**config.mk**
```make
export PLATFORM = asap7
export DESIGN_NAME = axi4_uart_rx_bridge
export DESIGN_NICKNAME = d
export VERILOG_FILES = /design/src/rtl/axi4_uart_rx_bridge.sv
export SDC_FILE = /design/constraint.sdc
export NUM_CORES = 1
export LEC_CHECK = 0
export BUFFER_PORTS_ARGS = -buffer_cell BUFx2_ASAP7_75t_R
export CAP_MARGIN = 10
export CORE_UTILIZATION = 54
export CORNER = BC
export CTS_BUF_LIST = BUFx8_ASAP7_75t_R
export CTS_CLUSTER_DIAMETER = 15
export DETAILED_ROUTE_END_ITERATION = 8
export MAX_ROUTING_LAYER = M5
export PLACE_DENSITY_LB_ADDON = 0.1
export SYNTH_ARGS = -nofsm -noshare
export SYNTH_HDL_FRONTEND = slang
export SYNTH_SLANG_ARGS = --single-unit
```
**constraint.sdc**
```tcl
# times in ps, capacitances in fF
create_clock -name clk -period 350 [get_ports clk]
set_input_delay 70 -clock clk [delete_from_list [all_inputs] [get_ports clk]]
set_output_delay 70 -clock clk [all_outputs]
set_load 2 [all_outputs]
```
**src/rtl/axi4_uart_rx_bridge.sv**
```systemverilog
// ---------------------------------------------------------------------------
// axi4_uart_rx_bridge
//
// UART receiver (8N1, or 8E1 when UART_RX_PARITY_EN is defined) feeding a
// small RX FIFO. The FIFO is exposed to an AXI4 read-only master through two
// registers:
//   BASE_ADDR     RXDATA : {23'b0, valid, byte}; a read pops the head byte
//   BASE_ADDR + 4 STATUS : {23'b0, parity_err, count[3:0], frame_err,
//                           overrun, full, not_empty}; a read clears the
//                           sticky error flags
// Any other address answers SLVERR with zero data.
//
// Optional feature macro: UART_RX_PARITY_EN adds an even-parity bit between
// the data bits and the stop bit, plus a sticky PARITY_ERR flag at STATUS[8].
//
// Ports:
//   clk          system clock (single domain)
//   rst_n        synchronous active-low reset
//   uart_rx      asynchronous serial input, idle high
//   axi_ar*      AXI4 read address channel (arvalid/araddr/arid in, arready out)
//   axi_r*       AXI4 read data channel (rvalid/rdata/rresp/rlast/rid out,
//                rready in); one transaction outstanding at a time
//   rx_irq       FIFO not empty
//   rx_active    receiver busy with a frame (debug LED)
// ---------------------------------------------------------------------------
module axi4_uart_rx_bridge #(
    parameter int unsigned CLKS_PER_BIT = 104,
    parameter logic [31:0] BASE_ADDR    = 32'h0000_0104,
    parameter int unsigned FIFO_DEPTH   = 4
) (
    input  logic        clk,
    input  logic        rst_n,
    input  logic        uart_rx,
    input  logic        axi_arvalid,
    input  logic [31:0] axi_araddr,
    input  logic [3:0]  axi_arid,
    output logic        axi_arready,
    output logic        axi_rvalid,
    output logic [31:0] axi_rdata,
    output logic [1:0]  axi_rresp,
    output logic        axi_rlast,
    output logic [3:0]  axi_rid,
    input  logic        axi_rready,
    output logic        rx_irq,
    output logic        rx_active
);

    localparam int unsigned PTR_W     = (FIFO_DEPTH > 1) ? $clog2(FIFO_DEPTH) : 1;
    localparam logic [15:0] HALF_LOAD = 16'(CLKS_PER_BIT / 2 - 1);
    localparam logic [15:0] FULL_LOAD = 16'(CLKS_PER_BIT - 1);
    localparam logic [4:0]  DEPTH_CNT = 5'(FIFO_DEPTH);

    // ------------------------------------------------------------------
    // Input synchronizer. sync_valid_reg marks when rx_sync_reg carries a
    // real line sample rather than its reset value, so a line held low
    // through reset is not mistaken for a start bit.
    // ------------------------------------------------------------------
    logic       rx_meta_reg;
    logic       rx_sync_reg;
    logic [1:0] sync_valid_reg;

    always_ff @(posedge clk) begin
        if (!rst_n) begin
            rx_meta_reg    <= 1'b1;
            rx_sync_reg    <= 1'b1;
            sync_valid_reg <= 2'b00;
        end else begin
            rx_meta_reg    <= uart_rx;
            rx_sync_reg    <= rx_meta_reg;
            sync_valid_reg <= {sync_valid_reg[0], 1'b1};
        end
    end

    // ------------------------------------------------------------------
    // Receiver FSM
    // ------------------------------------------------------------------
    typedef enum logic [2:0] {
        S_IDLE,
        S_START,
        S_DATA,
`ifdef UART_RX_PARITY_EN
        S_PARITY,
`endif
        S_STOP
    } state_t;

    state_t      state_reg, state_next;
    logic [15:0] bit_cnt_reg, bit_cnt_next;
    logic [2:0]  bit_idx_reg, bit_idx_next;
    logic [7:0]  shift_reg, shift_next;
    logic        armed_reg;
    logic        push_req;
    logic        frame_err_evt;
`ifdef UART_RX_PARITY_EN
    logic        parity_bad_reg, parity_bad_next;
    logic        parity_err_evt;
`endif

    always_comb begin
        state_next    = state_reg;
        bit_cnt_next  = bit_cnt_reg;
        bit_idx_next  = bit_idx_reg;
        shift_next    = shift_reg;
        push_req      = 1'b0;
        frame_err_evt = 1'b0;
`ifdef UART_RX_PARITY_EN
        parity_bad_next = parity_bad_reg;
        parity_err_evt  = 1'b0;
`endif
        case (state_reg)
            S_IDLE: begin
                if (armed_reg && !rx_sync_reg) begin
                    state_next   = S_START;
                    bit_cnt_next = HALF_LOAD;
                end
            end
            S_START: begin
                if (bit_cnt_reg == 16'd0) begin
                    // Mid start bit: still low means a real frame.
                    if (!rx_sync_reg) begin
                        state_next   = S_DATA;
                        bit_cnt_next = FULL_LOAD;
                        bit_idx_next = 3'd0;
                    end else begin
                        state_next = S_IDLE;
                    end
                end else begin
                    bit_cnt_next = bit_cnt_reg - 16'd1;
                end
            end
            S_DATA: begin
                if (bit_cnt_reg == 16'd0) begin
                    shift_next   = {rx_sync_reg, shift_reg[7:1]};
                    bit_cnt_next = FULL_LOAD;
                    if (bit_idx_reg == 3'd7) begin
`ifdef UART_RX_PARITY_EN
                        state_next = S_PARITY;
`else
                        state_next = S_STOP;
`endif
                    end else begin
                        bit_idx_next = bit_idx_reg + 3'd1;
                    end
                end else begin
                    bit_cnt_next = bit_cnt_reg - 16'd1;
                end
            end
`ifdef UART_RX_PARITY_EN
            S_PARITY: begin
                if (bit_cnt_reg == 16'd0) begin
                    // Even parity: the parity bit equals the XOR of the data.
                    parity_bad_next = rx_sync_reg ^ (^shift_reg);
                    parity_err_evt  = rx_sync_reg ^ (^shift_reg);
                    bit_cnt_next    = FULL_LOAD;
                    state_next      = S_STOP;
                end else begin
                    bit_cnt_next = bit_cnt_reg - 16'd1;
                end
            end
`endif
            S_STOP: begin
                if (bit_cnt_reg == 16'd0) begin
                    state_next = S_IDLE;
                    if (rx_sync_reg) begin
`ifdef UART_RX_PARITY_EN
                        push_req = !parity_bad_reg;
`else
                        push_req = 1'b1;
`endif
                    end else begin
                        frame_err_evt = 1'b1;
                    end
                end else begin
                    bit_cnt_next = bit_cnt_reg - 16'd1;
                end
            end
            default: state_next = S_IDLE;
        endcase
    end

    always_ff @(posedge clk) begin
        if (!rst_n) begin
            state_reg   <= S_IDLE;
            bit_cnt_reg <= 16'd0;
            bit_idx_reg <= 3'd0;
            shift_reg   <= 8'd0;
            armed_reg   <= 1'b0;
`ifdef UART_RX_PARITY_EN
            parity_bad_reg <= 1'b0;
`endif
        end else begin
            state_reg   <= state_next;
            bit_cnt_reg <= bit_cnt_next;
            bit_idx_reg <= bit_idx_next;
            shift_reg   <= shift_next;
`ifdef UART_RX_PARITY_EN
            parity_bad_reg <= parity_bad_next;
`endif
            // A new frame needs the line to be seen high while idle first,
            // so a low line after reset or after a framing error is ignored.
            if (state_reg == S_IDLE && state_next == S_START) begin
                armed_reg <= 1'b0;
            end else if (state_reg == S_IDLE && sync_valid_reg[1] && rx_sync_reg) begin
                armed_reg <= 1'b1;
            end
        end
    end

    assign rx_active = (state_reg != S_IDLE);

    // ------------------------------------------------------------------
    // RX FIFO and sticky flags
    // ------------------------------------------------------------------
    logic [7:0]       fifo_mem [FIFO_DEPTH];
    logic [PTR_W-1:0] wr_ptr_reg, rd_ptr_reg;
    logic [4:0]       count_reg;
    logic             overrun_reg, frame_err_reg;
`ifdef UART_RX_PARITY_EN
    logic             parity_err_reg;
`endif

    logic fifo_empty, fifo_full;
    logic ar_hs, sel_data, sel_status;
    logic pop, wr_en, overrun_evt, flag_clr;

    assign fifo_empty = (count_reg == 5'd0);
    assign fifo_full  = (count_reg == DEPTH_CNT);

    assign ar_hs      = axi_arvalid && !axi_rvalid;
    assign sel_data   = (axi_araddr == BASE_ADDR);
    assign sel_status = (axi_araddr == (BASE_ADDR + 32'd4));
    assign pop        = ar_hs && sel_data && !fifo_empty;
    // A push into a full FIFO still lands if a pop frees a slot this cycle.
    assign wr_en       = push_req && (!fifo_full || pop);
    assign overrun_evt = push_req && fifo_full && !pop;
    assign flag_clr    = ar_hs && sel_status;

    always_ff @(posedge clk) begin
        if (wr_en) begin
            fifo_mem[wr_ptr_reg] <= shift_reg;
        end
    end

    always_ff @(posedge clk) begin
        if (!rst_n) begin
            wr_ptr_reg    <= '0;
            rd_ptr_reg    <= '0;
            count_reg     <= 5'd0;
            overrun_reg   <= 1'b0;
            frame_err_reg <= 1'b0;
`ifdef UART_RX_PARITY_EN
            parity_err_reg <= 1'b0;
`endif
        end else begin
            if (wr_en) begin
                wr_ptr_reg <= wr_ptr_reg + PTR_W'(1);
            end
            if (pop) begin
                rd_ptr_reg <= rd_ptr_reg + PTR_W'(1);
            end
            count_reg <= count_reg + {4'd0, wr_en} - {4'd0, pop};
            // An error arriving in the clearing cycle keeps its flag set.
            overrun_reg   <= overrun_evt   || (overrun_reg   && !flag_clr);
            frame_err_reg <= frame_err_evt || (frame_err_reg && !flag_clr);
`ifdef UART_RX_PARITY_EN
            parity_err_reg <= parity_err_evt || (parity_err_reg && !flag_clr);
`endif
        end
    end

    assign rx_irq = !fifo_empty;

    // ------------------------------------------------------------------
    // AXI read responder
    // ------------------------------------------------------------------
    logic [31:0] status_word;
    logic [31:0] rdata_next;
    logic [1:0]  rresp_next;

    always_comb begin
        status_word      = 32'd0;
        status_word[0]   = !fifo_empty;
        status_word[1]   = fifo_full;
        status_word[2]   = overrun_reg;
        status_word[3]   = frame_err_reg;
        status_word[7:4] = count_reg[3:0];
`ifdef UART_RX_PARITY_EN
        status_word[8]   = parity_err_reg;
`endif
    end

    always_comb begin
        rdata_next = 32'd0;
        rresp_next = 2'b00;
        if (sel_data) begin
            if (!fifo_empty) begin
                rdata_next = {23'd0, 1'b1, fifo_mem[rd_ptr_reg]};
            end
        end else if (sel_status) begin
            rdata_next = status_word;
        end else begin
            rresp_next = 2'b10;
        end
    end

    logic        rvalid_reg;
    logic [31:0] rdata_reg;
    logic [1:0]  rresp_reg;
    logic [3:0]  rid_reg;

    always_ff @(posedge clk) begin
        if (!rst_n) begin
            rvalid_reg <= 1'b0;
            rdata_reg  <= 32'd0;
            rresp_reg  <= 2'b00;
            rid_reg    <= 4'd0;
        end else if (ar_hs) begin
            rvalid_reg <= 1'b1;
            rdata_reg  <= rdata_next;
            rresp_reg  <= rresp_next;
            rid_reg    <= axi_arid;
        end else if (rvalid_reg && axi_rready) begin
            rvalid_reg <= 1'b0;
        end
    end

    assign axi_rvalid  = rvalid_reg;
    assign axi_arready = !rvalid_reg;
    assign axi_rdata   = rdata_reg;
    assign axi_rresp   = rresp_reg;
    assign axi_rid     = rid_reg;
    assign axi_rlast   = rvalid_reg;

endmodule

```
# Word level (Yosys, flattened, before mapping)
# Memory sizes are Yosys's and may differ from the RTL's. A register that Yosys moved wholly into a read port is not among the register bits.
# Cells that the tools add are included.
# word_totals
n_memories	1
output_inout_bits	43
romBits	0
latchBits	0
inputBits	41
ff_bits	85
wordCells	111
ram_bits	32
# mem_list
memory	words	width	rd	rd_ports_with_merged_regs	wr	line	source
fifo_mem	4	8	1	1	1	214	logic [7:0] fifo_mem [FIFO_DEPTH];
# classes
add_sub_neg	6
bitwise_logic	1
order_cmp	0
n_mux	36
shifts	0
n_mul	0
reduce_logical	34
n_eq_ne	15
div	0
# ops
cell	count
$mux W16	5
$eq A32 B9 Y1 const B	2
$pmux W16 S4	1
$mux W32	1
$mux W3	9
$logic_not A16 Y1	1
$sub A16 B1 Y16 const B	1
$logic_and A1 B1 Y1	14
$ne A2 B2 Y1 const B	6
$pmux W3 S4	1
$mux W1	11
$mux W2	5
$mux W9	1
$mux W8	1
$eq A3 B1 Y1 const B	2
$eq A3 B2 Y1 const B	2
$logic_not A1 Y1	6
$pmux W3 S2	1
$add A5 B1 Y5	1
$eq A5 B3 Y1 const B	1
$logic_not A5 Y1	1
$reduce_and A5 Y1	1
$sub A5 B1 Y5	1
$add A2 B1 Y2 const B	2
12 further kinds	15

# Logic depth before layout (Yosys ltp)
# Gate-level depths: netlist (run 1).
# logic_depth
word_depth	8
depth_mapped	13
mapped_depth_nobuf	10

# Least setup slack after synthesis (run 1)
# OpenSTA, ideal clock, no wires.
# synth_path
kind	in2reg
startpoint	input port axi_araddr[5]
endpoint	register count_reg[4]
required_ps	335.0
path_buffers	3
stages	12
setup_slack_ps	1.4
setup_ps	15.0
arrival_time_ps	333.5
cell_sequence	OR4x1 -> OR5x1 -> OR4x1 -> BUFx6f -> BUFx12f -> BUFx12f -> OR2x2 -> FAx1 -> AND4x1 -> AO21x1 -> XNOR2x2 -> AND2x2
# synth_between
elab_chain_len	7
# synth_lines
element	line	source
start: declaration	35	input logic [31:0] axi_araddr,
$eq A32 B9 Y1 *	230	assign sel_data = (axi_araddr == BASE_ADDR);
$logic_and A1 B1 Y1 * (2 in series)	232	assign pop = ar_hs && sel_data && !fifo_empty;
$logic_or A1 B1 Y1	234	assign wr_en = push_req && (!fifo_full || pop);
$logic_and A1 B1 Y1	234	
$add A5 B1 Y5	261	count_reg <= count_reg + {4'd0, wr_en} - {4'd0, pop};
$sub A5 B1 Y5 *	261	
end signal: assignment	261	
end: declaration	216	logic [4:0] count_reg;
# Mark *: on every way between the ends. The rest lies on a longest branch, timed or not.
# A chain may end at the register's enable or synchronous reset.

# Worst setup path after layout (run 1)
# layout_path
startpoint	register count_reg[2]
endpoint	register count_reg[4]
# layout_between
elab_chain_len	7
elab_cells_between_ends	9
classes_between	add/sub: 2; eq/ne: 1; reduce/logical: 6
# layout_lines
element	line	source
$logic_not A5 Y1	226	assign fifo_empty = (count_reg == 5'd0);
$logic_not A1 Y1	--	
$logic_and A1 B1 Y1	232	
$logic_or A1 B1 Y1	234	
$logic_and A1 B1 Y1	234	
$add A5 B1 Y5	261	
$sub A5 B1 Y5 *	261	
# Marked as above.

==> results of run 1 <==
## cells in the mapped netlist, types with 5 or more instances
library cell,number,area (sq um)
BUFx3_ASAP7_75t_R,15,1.312
NAND2x1_ASAP7_75t_R,28,2.449
OR4x1_ASAP7_75t_R,23,2.347
NAND3x1_ASAP7_75t_R,9,1.443
AO21x1_ASAP7_75t_R,24,2.100
AND4x1_ASAP7_75t_R,13,1.327
OR3x1_ASAP7_75t_R,23,2.012
AND5x1_ASAP7_75t_R,7,0.8165
BUFx2_ASAP7_75t_R,48,3.499
OR2x2_ASAP7_75t_R,12,1.050
OR5x1_ASAP7_75t_R,5,0.5832
OA211x2_ASAP7_75t_R,43,5.016
INVx1_ASAP7_75t_R,72,3.149
AND3x1_ASAP7_75t_R,26,2.274
XNOR2x2_ASAP7_75t_R,6,0.9623
DFFHQNx1_ASAP7_75t_R,94,27.41
OA21x2_ASAP7_75t_R,16,1.633
AND2x2_ASAP7_75t_R,21,1.837
AOI211x1_ASAP7_75t_R,36,6.299
NOR2x1_ASAP7_75t_R,16,1.400
OR3x2_ASAP7_75t_R,7,0.7144
OAI21x1_ASAP7_75t_R,8,0.9331
AOI21x1_ASAP7_75t_R,40,4.666
## final timing paths
| kind | slack, ps | start | depth (start not counted) | endpoint |
|---|---|---|---|---|
| max | 43 | count_reg[2] | 10 | count_reg[4] |
| min | 29 | rx_meta_reg | 1 | rx_sync_reg |
| max reg2reg | 43 | count_reg[2] | 10 | count_reg[4] |
| min reg2reg | 29 | rx_meta_reg | 1 | rx_sync_reg |
## power by group through the flow
stage | registers, mW | clock network (mW) | logic, mW
2_1_floorplan | 0.427 | 0 | 0.0670
3_3_place_gp | 0.428 | 0 | 0.0793
3_5_place_dp | 0.428 | 0 | 0.0800
4_1_cts | 0.414 | 0.299 | 0.0802
5_1_grt | 0.414 | 0.313 | 0.0848
6_report | 0.414 | 0.296 | 0.0805
## kinds of logic (layout without fill, tap and decap cells)
| group | count (synthesis) | after routing | share of synthesized area, % |
|---|---|---|---|
| adder cells (fa/ha/maj) | 2 | 2 | 0.4258 |
| buffers and inverters | 141 | 159 | 11.52 |
| other | 1 | 24 | 0.05555 |
| XOR/XNOR | 8 | 8 | 1.648 |
| AO/OA/AOI/OAI | 174 | 174 | 27.40 |
| flip-flops | 94 | 94 | 34.81 |
| AND/OR/NAND/NOR | 195 | 195 | 24.14 |
## cell usage in the layout (no fill, tap or decap), types with 7 or more instances in the layout
cell,n
NOR2x1_ASAP7_75t_R,16
OR4x1_ASAP7_75t_R,23
OR2x2_ASAP7_75t_R,12
AND3x1_ASAP7_75t_R,26
OR3x1_ASAP7_75t_R,23
TIELOx1_ASAP7_75t_R,24
OAI21x1_ASAP7_75t_R,8
NAND2x1_ASAP7_75t_R,28
AOI211x1_ASAP7_75t_R,36
AND2x2_ASAP7_75t_R,21
AND5x1_ASAP7_75t_R,7
AO21x1_ASAP7_75t_R,24
BUFx3_ASAP7_75t_R,12
BUFx2_ASAP7_75t_R,59
BUFx8_ASAP7_75t_R,9
OA21x2_ASAP7_75t_R,16
NAND3x1_ASAP7_75t_R,9
AND4x1_ASAP7_75t_R,13
INVx1_ASAP7_75t_R,72
OA211x2_ASAP7_75t_R,43
OR3x2_ASAP7_75t_R,7
DFFHQNx1_ASAP7_75t_R,94
AOI21x1_ASAP7_75t_R,40
## final cells by class
| cell class | count | share of cell area [%] |
|---|---|---|
| Multi-Input combinational cell | 379 | 50.14 |
| Clock inverter | 7 | 1.056 |
| Clock buffer | 9 | 1.870 |
| Inverter | 72 | 3.740 |
| Tap cell | 88 | 3.047 |
| Tie cell | 24 | 1.247 |
| Sequential cell | 94 | 32.55 |
| Timing Repair Buffer | 71 | 6.354 |
## worst max-delay path, stage by stage, from the launching register on
cell,delay [ps]
DFFHQNx1_ASAP7_75t_R,55
AND5x1_ASAP7_75t_R,33
OR5x1_ASAP7_75t_R,34
OR4x1_ASAP7_75t_R,37
XNOR2x1_ASAP7_75t_R,19
AND2x2_ASAP7_75t_R,16
FAx1_ASAP7_75t_R,30
AND4x1_ASAP7_75t_R,26
AO21x1_ASAP7_75t_R,13
XNOR2x2_ASAP7_75t_R,21
AND2x2_ASAP7_75t_R,14
## routing by layer
metal  vias up  share of wire (%)  track usage (%)  wire length (um)
M2        3038                 43            23.20               655
M3         257                 46            17.67               700
M4          32                8.2            2.833               124
M6           0                  0                -                 0
M1        2197                  -                -                 -
M5           0                2.2            2.682                34
M7           -                  0                -                 0
## metrics by stage
stage	cell area, sq um	instances	total power, mW	worst slack, ps
final	84.21	744	0.7902	43.17
after global placement	81.75	728	0.5069	10.90
after floorplan	79.75	638	0.4941	1.425
after CTS	84.21	744	0.7933	45.14
after detailed placement	81.75	728	0.5077	7.076
after global routing	84.21	744	0.8115	35.69
==> run_summary.xml, run 1 <==
<?xml version="1.0" encoding="UTF-8"?>
<metrics>
  <group name="timing">
    <metric name="max_slew_margin" unit="%">50.66</metric>
    <metric name="worst_hold_slack" unit="ps">29.38</metric>
    <metric name="grt_setup_unrepaired" unit="">false</metric>
    <metric name="fin_worst_skew" unit="ps">3.056</metric>
    <metric name="finalHoldViolations" unit="">0</metric>
    <metric name="finalSetupViolCount" unit="">0</metric>
    <metric name="maxSlewViolCount" unit="">0</metric>
    <metric name="timing.fmax" unit="MHz">3259</metric>
    <metric name="fin_crit" unit="ps">306.8</metric>
    <metric name="fin_crit_sh" unit="%">87.67</metric>
    <metric name="worstMarginPinSlew" unit="ps">157.9</metric>
    <metric name="timing.setup.tns" unit="ps">0</metric>
  </group>
  <group name="layout">
    <metric name="syn_to_final_growth" unit="%">6.943</metric>
    <metric name="n_antenna_cell" unit="">0</metric>
    <metric name="filler_cell_count" unit="">767</metric>
    <metric name="finalCoreUtilization" unit="%">58.87</metric>
    <metric name="largest_register_ffs" unit="">32</metric>
    <metric name="sequential_cell_area" unit="sq um">27.41</metric>
    <metric name="final_layout_size_suffix_gt1_share" unit="%">30.03</metric>
    <metric name="finalNetCount" unit="">693</metric>
    <metric name="multiInputGateArea" unit="sq um">42.22</metric>
  </group>
  <group name="cts">
    <metric name="sinks_on_the_clock_net" unit="">94</metric>
    <metric name="clk_path_buf_depth" unit="">2</metric>
    <metric name="clkSlewWorstSetupHoldPaths" unit="ps">15</metric>
    <metric name="clock_tree.htree_level_count" unit="">3</metric>
    <metric name="postCtsSetupRepairBufs" unit="">0</metric>
    <metric name="cts_tree" unit="">done</metric>
    <metric name="tritoncts.num_buffers" unit="">9</metric>
    <metric name="worst_skew_pair.late_latency" unit="ps">43</metric>
    <metric name="clk_root_buffer_cell" unit="">BUFx8_ASAP7_75t_R</metric>
    <metric name="post_cts.resized_instances" unit="">0</metric>
    <metric name="cts_hold_buffers" unit="">0</metric>
  </group>
  <group name="power">
    <metric name="power.combinational.fraction" unit="%">10.2</metric>
    <metric name="power_frac_clock" unit="%">37.5</metric>
    <metric name="power_per_cell_area" unit="nW/um^2">9383</metric>
    <metric name="cellInternalPower" unit="uW">573.3</metric>
    <metric name="power.share.sequential" unit="%">52.4</metric>
    <metric name="power_leakage" unit="nW">52.14</metric>
    <metric name="vdd_drop_max" unit="mV">2.776</metric>
    <metric name="power_switching" unit="uW">216.8</metric>
    <metric name="swShare" unit="%">27.44</metric>
  </group>
  <group name="synthesis">
    <metric name="netlist-cell-type-count" unit="">36</metric>
    <metric name="syn-cell-area" unit="sq um">78.75</metric>
    <metric name="synthArstFlopShare" unit="%">0</metric>
    <metric name="ys.flop_type" unit="">DFFHQNx1_ASAP7_75t_R</metric>
    <metric name="syn_avg_cell_area" unit="sq um">0.1280</metric>
    <metric name="seq_area_frac_synth" unit="%">34.81</metric>
    <metric name="netlist_instances" unit="">615</metric>
    <metric name="yosys_warnings" unit="">1</metric>
    <metric name="yosys_register_bits" unit="">94</metric>
  </group>
  <group name="grt">
    <metric name="groute.usage.overall" unit="%">12.34</metric>
    <metric name="grt_pass1_wl" unit="mm">2.424</metric>
    <metric name="grt_max_degree" unit="">54</metric>
    <metric name="gr-total-overflow" unit="">0</metric>
    <metric name="number_of_global_route_vias_before_repair" unit="">4918</metric>
  </group>
  <group name="drt">
    <metric name="wire_per_inst" unit="um">2.036</metric>
    <metric name="vias" unit="">5524</metric>
    <metric name="drt-vias-per-instance" unit="">7.425</metric>
    <metric name="first_iter_violations" unit="">138</metric>
    <metric name="wirelength" unit="mm">1.515</metric>
    <metric name="drc_viols" unit="">0</metric>
    <metric name="firstDrtPassIters" unit="">4</metric>
    <metric name="postRouteAntennaNets" unit="">0</metric>
  </group>
  <group name="outcome">
    <metric name="run_status" unit="">completed</metric>
  </group>
  <group name="floorplan">
    <metric name="die_h" unit="um">14.08</metric>
    <metric name="placeableCoreArea" unit="sq um">143.1</metric>
    <metric name="fp.dieW" unit="um">14.08</metric>
    <metric name="initial_core_utilization" unit="%">55.05</metric>
    <metric name="dieArea" unit="sq um">198.1</metric>
    <metric name="number_of_top_level_pins" unit="">84</metric>
    <metric name="placementRows" unit="">44</metric>
  </group>
  <group name="worst_setup_path">
    <metric name="crit_path_start_kind" unit="">flop</metric>
    <metric name="arrival" unit="ps">343</metric>
    <metric name="endpoint_kind" unit="">flop</metric>
    <metric name="crit_required" unit="ps">386</metric>
    <metric name="worstPathMaxFanout" unit="">7</metric>
    <metric name="setup.worst_path.class" unit="">reg -&gt; reg</metric>
  </group>
  <group name="placement">
    <metric name="port_buffers" unit="">59</metric>
    <metric name="dp_hpwl" unit="mm">1.087</metric>
    <metric name="routabilityCongestion" unit="">0.6268</metric>
  </group>
  <group name="min_path">
    <metric name="hold_path_class" unit="">reg -&gt; reg</metric>
  </group>
  <group name="flow_run">
    <metric name="timing.max_cap.violations" unit="">0</metric>
  </group>
</metrics>
No activity file was read; power rests on OpenSTA's default activity.
==> inputs of run 2 (changes only) <==
Settings changed: CORE_MARGIN from default to 1.5, CTS_CLUSTER_DIAMETER 15 to default, MAX_ROUTING_LAYER M5 to default.
==> run 2 against run 1 <==
Effect of this change:
- clock power barely moved
- setup slack improved by 2.5 ps
- total power rose by 0.14%
- largest power group unchanged
- highest routed layer unchanged
==> run_summary.xml, run 2 (same netlist as run 1, synthesis figures left out) <==
<?xml version="1.0" encoding="UTF-8"?>
<metrics>
  <group name="outcome">
    <metric name="run_status" unit="">completed</metric>
  </group>
  <group name="grt">
    <metric name="grt_pass1_wl" unit="mm">2.460</metric>
    <metric name="groute.usage.overall" unit="%">8.172</metric>
    <metric name="number_of_global_route_vias_before_repair" unit="">4845</metric>
    <metric name="gr-total-overflow" unit="">0</metric>
    <metric name="grt_max_degree" unit="">54</metric>
  </group>
  <group name="timing">
    <metric name="finalSetupViolCount" unit="">0</metric>
    <metric name="fin_worst_skew" unit="ps">4.252</metric>
    <metric name="timing.fmax" unit="MHz">3286</metric>
    <metric name="grt_setup_unrepaired" unit="">false</metric>
    <metric name="timing.setup.tns" unit="ps">0</metric>
    <metric name="worstMarginPinSlew" unit="ps">145.2</metric>
    <metric name="maxSlewViolCount" unit="">0</metric>
    <metric name="max_slew_margin" unit="%">54.61</metric>
    <metric name="fin_crit_sh" unit="%">86.96</metric>
    <metric name="worst_hold_slack" unit="ps">31.40</metric>
    <metric name="finalHoldViolations" unit="">0</metric>
    <metric name="fin_crit" unit="ps">304.4</metric>
  </group>
  <group name="drt">
    <metric name="firstDrtPassIters" unit="">3</metric>
    <metric name="first_iter_violations" unit="">224</metric>
    <metric name="postRouteAntennaNets" unit="">0</metric>
    <metric name="vias" unit="">5499</metric>
    <metric name="drt-vias-per-instance" unit="">7.401</metric>
    <metric name="drc_viols" unit="">0</metric>
    <metric name="wirelength" unit="mm">1.530</metric>
    <metric name="wire_per_inst" unit="um">2.059</metric>
  </group>
  <group name="cts">
    <metric name="cts_tree" unit="">done</metric>
    <metric name="post_cts.resized_instances" unit="">0</metric>
    <metric name="tritoncts.num_buffers" unit="">9</metric>
    <metric name="clk_path_buf_depth" unit="">2</metric>
    <metric name="clock_tree.htree_level_count" unit="">3</metric>
    <metric name="postCtsSetupRepairBufs" unit="">0</metric>
    <metric name="sinks_on_the_clock_net" unit="">94</metric>
    <metric name="worst_skew_pair.late_latency" unit="ps">43</metric>
    <metric name="clk_root_buffer_cell" unit="">BUFx8_ASAP7_75t_R</metric>
    <metric name="clkSlewWorstSetupHoldPaths" unit="ps">16</metric>
    <metric name="cts_hold_buffers" unit="">0</metric>
  </group>
  <group name="worst_setup_path">
    <metric name="setup.worst_path.class" unit="">reg -&gt; reg</metric>
    <metric name="crit_end" unit="">count_reg[4]</metric>
    <metric name="worstPathMaxFanout" unit="">7</metric>
    <metric name="worst-r2r-setup-slack" unit="ps">46</metric>
    <metric name="crit_path_start_kind" unit="">flop</metric>
    <metric name="rr_endpoint" unit="">count_reg[4]</metric>
    <metric name="startpoint" unit="">count_reg[2]</metric>
    <metric name="crit_required" unit="ps">387</metric>
    <metric name="crit-reg2reg-launch" unit="">count_reg[2]</metric>
    <metric name="ff2ff_path_depth" unit="">10</metric>
    <metric name="arrival" unit="ps">342</metric>
    <metric name="endpoint_kind" unit="">flop</metric>
  </group>
  <group name="power">
    <metric name="power_leakage" unit="nW">52.05</metric>
    <metric name="vdd_drop_max" unit="mV">2.860</metric>
    <metric name="power_per_cell_area" unit="nW/um^2">9423</metric>
    <metric name="post-layout-total-power" unit="uW">791.3</metric>
  </group>
  <group name="placement">
    <metric name="routabilityCongestion" unit="">0.5740</metric>
    <metric name="port_buffers" unit="">59</metric>
    <metric name="placed_area" unit="sq um">81.66</metric>
    <metric name="dp_hpwl" unit="mm">1.124</metric>
  </group>
  <group name="floorplan">
    <metric name="placeableCoreArea" unit="sq um">143.1</metric>
    <metric name="initial_core_utilization" unit="%">55.05</metric>
    <metric name="fp.dieW" unit="um">15.08</metric>
    <metric name="placementRows" unit="">44</metric>
    <metric name="die_h" unit="um">15.08</metric>
    <metric name="number_of_top_level_pins" unit="">84</metric>
    <metric name="dieArea" unit="sq um">227.3</metric>
  </group>
  <group name="layout">
    <metric name="n_antenna_cell" unit="">0</metric>
    <metric name="syn_to_final_growth" unit="%">6.646</metric>
    <metric name="finalCoreUtilization" unit="%">58.70</metric>
    <metric name="mostFrequentLayoutCells" unit="">DFFHQNx1_ASAP7_75t_R (94), INVx1_ASAP7_75t_R (72), BUFx2_ASAP7_75t_R (59)</metric>
    <metric name="largest_register_ffs" unit="">32</metric>
    <metric name="final_cell_area" unit="sq um">83.98</metric>
    <metric name="finalNetCount" unit="">692</metric>
    <metric name="mostFrequentLayoutCell" unit="">DFFHQNx1_ASAP7_75t_R</metric>
    <metric name="final_layout_size_suffix_gt1_share" unit="%">29.92</metric>
    <metric name="filler_cell_count" unit="">784</metric>
  </group>
  <group name="flow_run">
    <metric name="timing.max_cap.violations" unit="">0</metric>
  </group>
  <group name="min_path">
    <metric name="hold_path_class" unit="">reg -&gt; reg</metric>
  </group>
</metrics>
## run 2: cell types whose count changed in the layout (fill, tap and decap cells not counted), sizes merged
cell and change:
CKINVDC -1, INV -1, BUF +1
## run 2: worst min path at each step
| stage | startpoint | cells past startpoint | endpoint | slack [ps] |
|---|---|---|---|---|
| 2_1_floorplan | rx_meta_reg | 1 | rx_sync_reg | 30 |
| 3_3_place_gp | rx_meta_reg | 1 | rx_sync_reg | 31 |
| 3_5_place_dp | rx_meta_reg | 1 | rx_sync_reg | 31 |
| 4_1_cts | rx_meta_reg | 1 | rx_sync_reg | 32 |
| 5_1_grt | rx_meta_reg | 1 | rx_sync_reg | 33 |
| 6_report | rx_meta_reg | 1 | rx_sync_reg | 31 |
## run 2: routing by layer
| layer | vias up | track usage (%) | routed length (um) |
|---|---|---|---|
| M2 | 2960 | 21.74 | 698 |
| M3 | 319 | 14.26 | 671 |
| M1 | 2196 | - | - |
| M4 | 24 | 2.114 | 134 |
| M6 | 0 | 0 | 0 |
| M7 | - | 0 | 0 |
| M5 | 0 | 1.778 | 25 |
## run 2: power by group
group | leakage, nW | total [mW] | switching (mW) | internal (mW)
Sequential | 15.4 | 0.414 | 0.00375 | 0.410
Clock | 1.95 | 0.297 | 0.148 | 0.150
Combinational | 34.7 | 0.0800 | 0.0483 | 0.0317
## run 2: stage by stage
stage,setup WS (ps),instances
global placement,10.76,727
detailed placement,6.551,727
finish,45.64,743
global route,37.59,743
CTS,48.33,743
floorplan,1.425,638
## run 2: layout make-up
type                    count  area, sq um  area share [%]
repair buffers             70        5.263           6.267
tie cells                  24        1.050           1.250
inverters                  72        3.149           3.750
multi-input cells         379        42.22           50.28
well taps                  88        2.566           3.056
clock inverters             5       0.3937          0.4688
clock buffers              11        1.925           2.292
flip-flops and latches     94        27.41           32.64
## run 2: critical path: stages (launching register included)
cell and delay [ps]:
DFFHQNx1_ASAP7_75t_R 56, AND5x1_ASAP7_75t_R 32, OR5x1_ASAP7_75t_R 32, OR4x1_ASAP7_75t_R 37, XNOR2x1_ASAP7_75t_R 19, AND2x2_ASAP7_75t_R 16, FAx1_ASAP7_75t_R 30, AND4x1_ASAP7_75t_R 26
AO21x1_ASAP7_75t_R 13, XNOR2x2_ASAP7_75t_R 20, AND2x2_ASAP7_75t_R 14
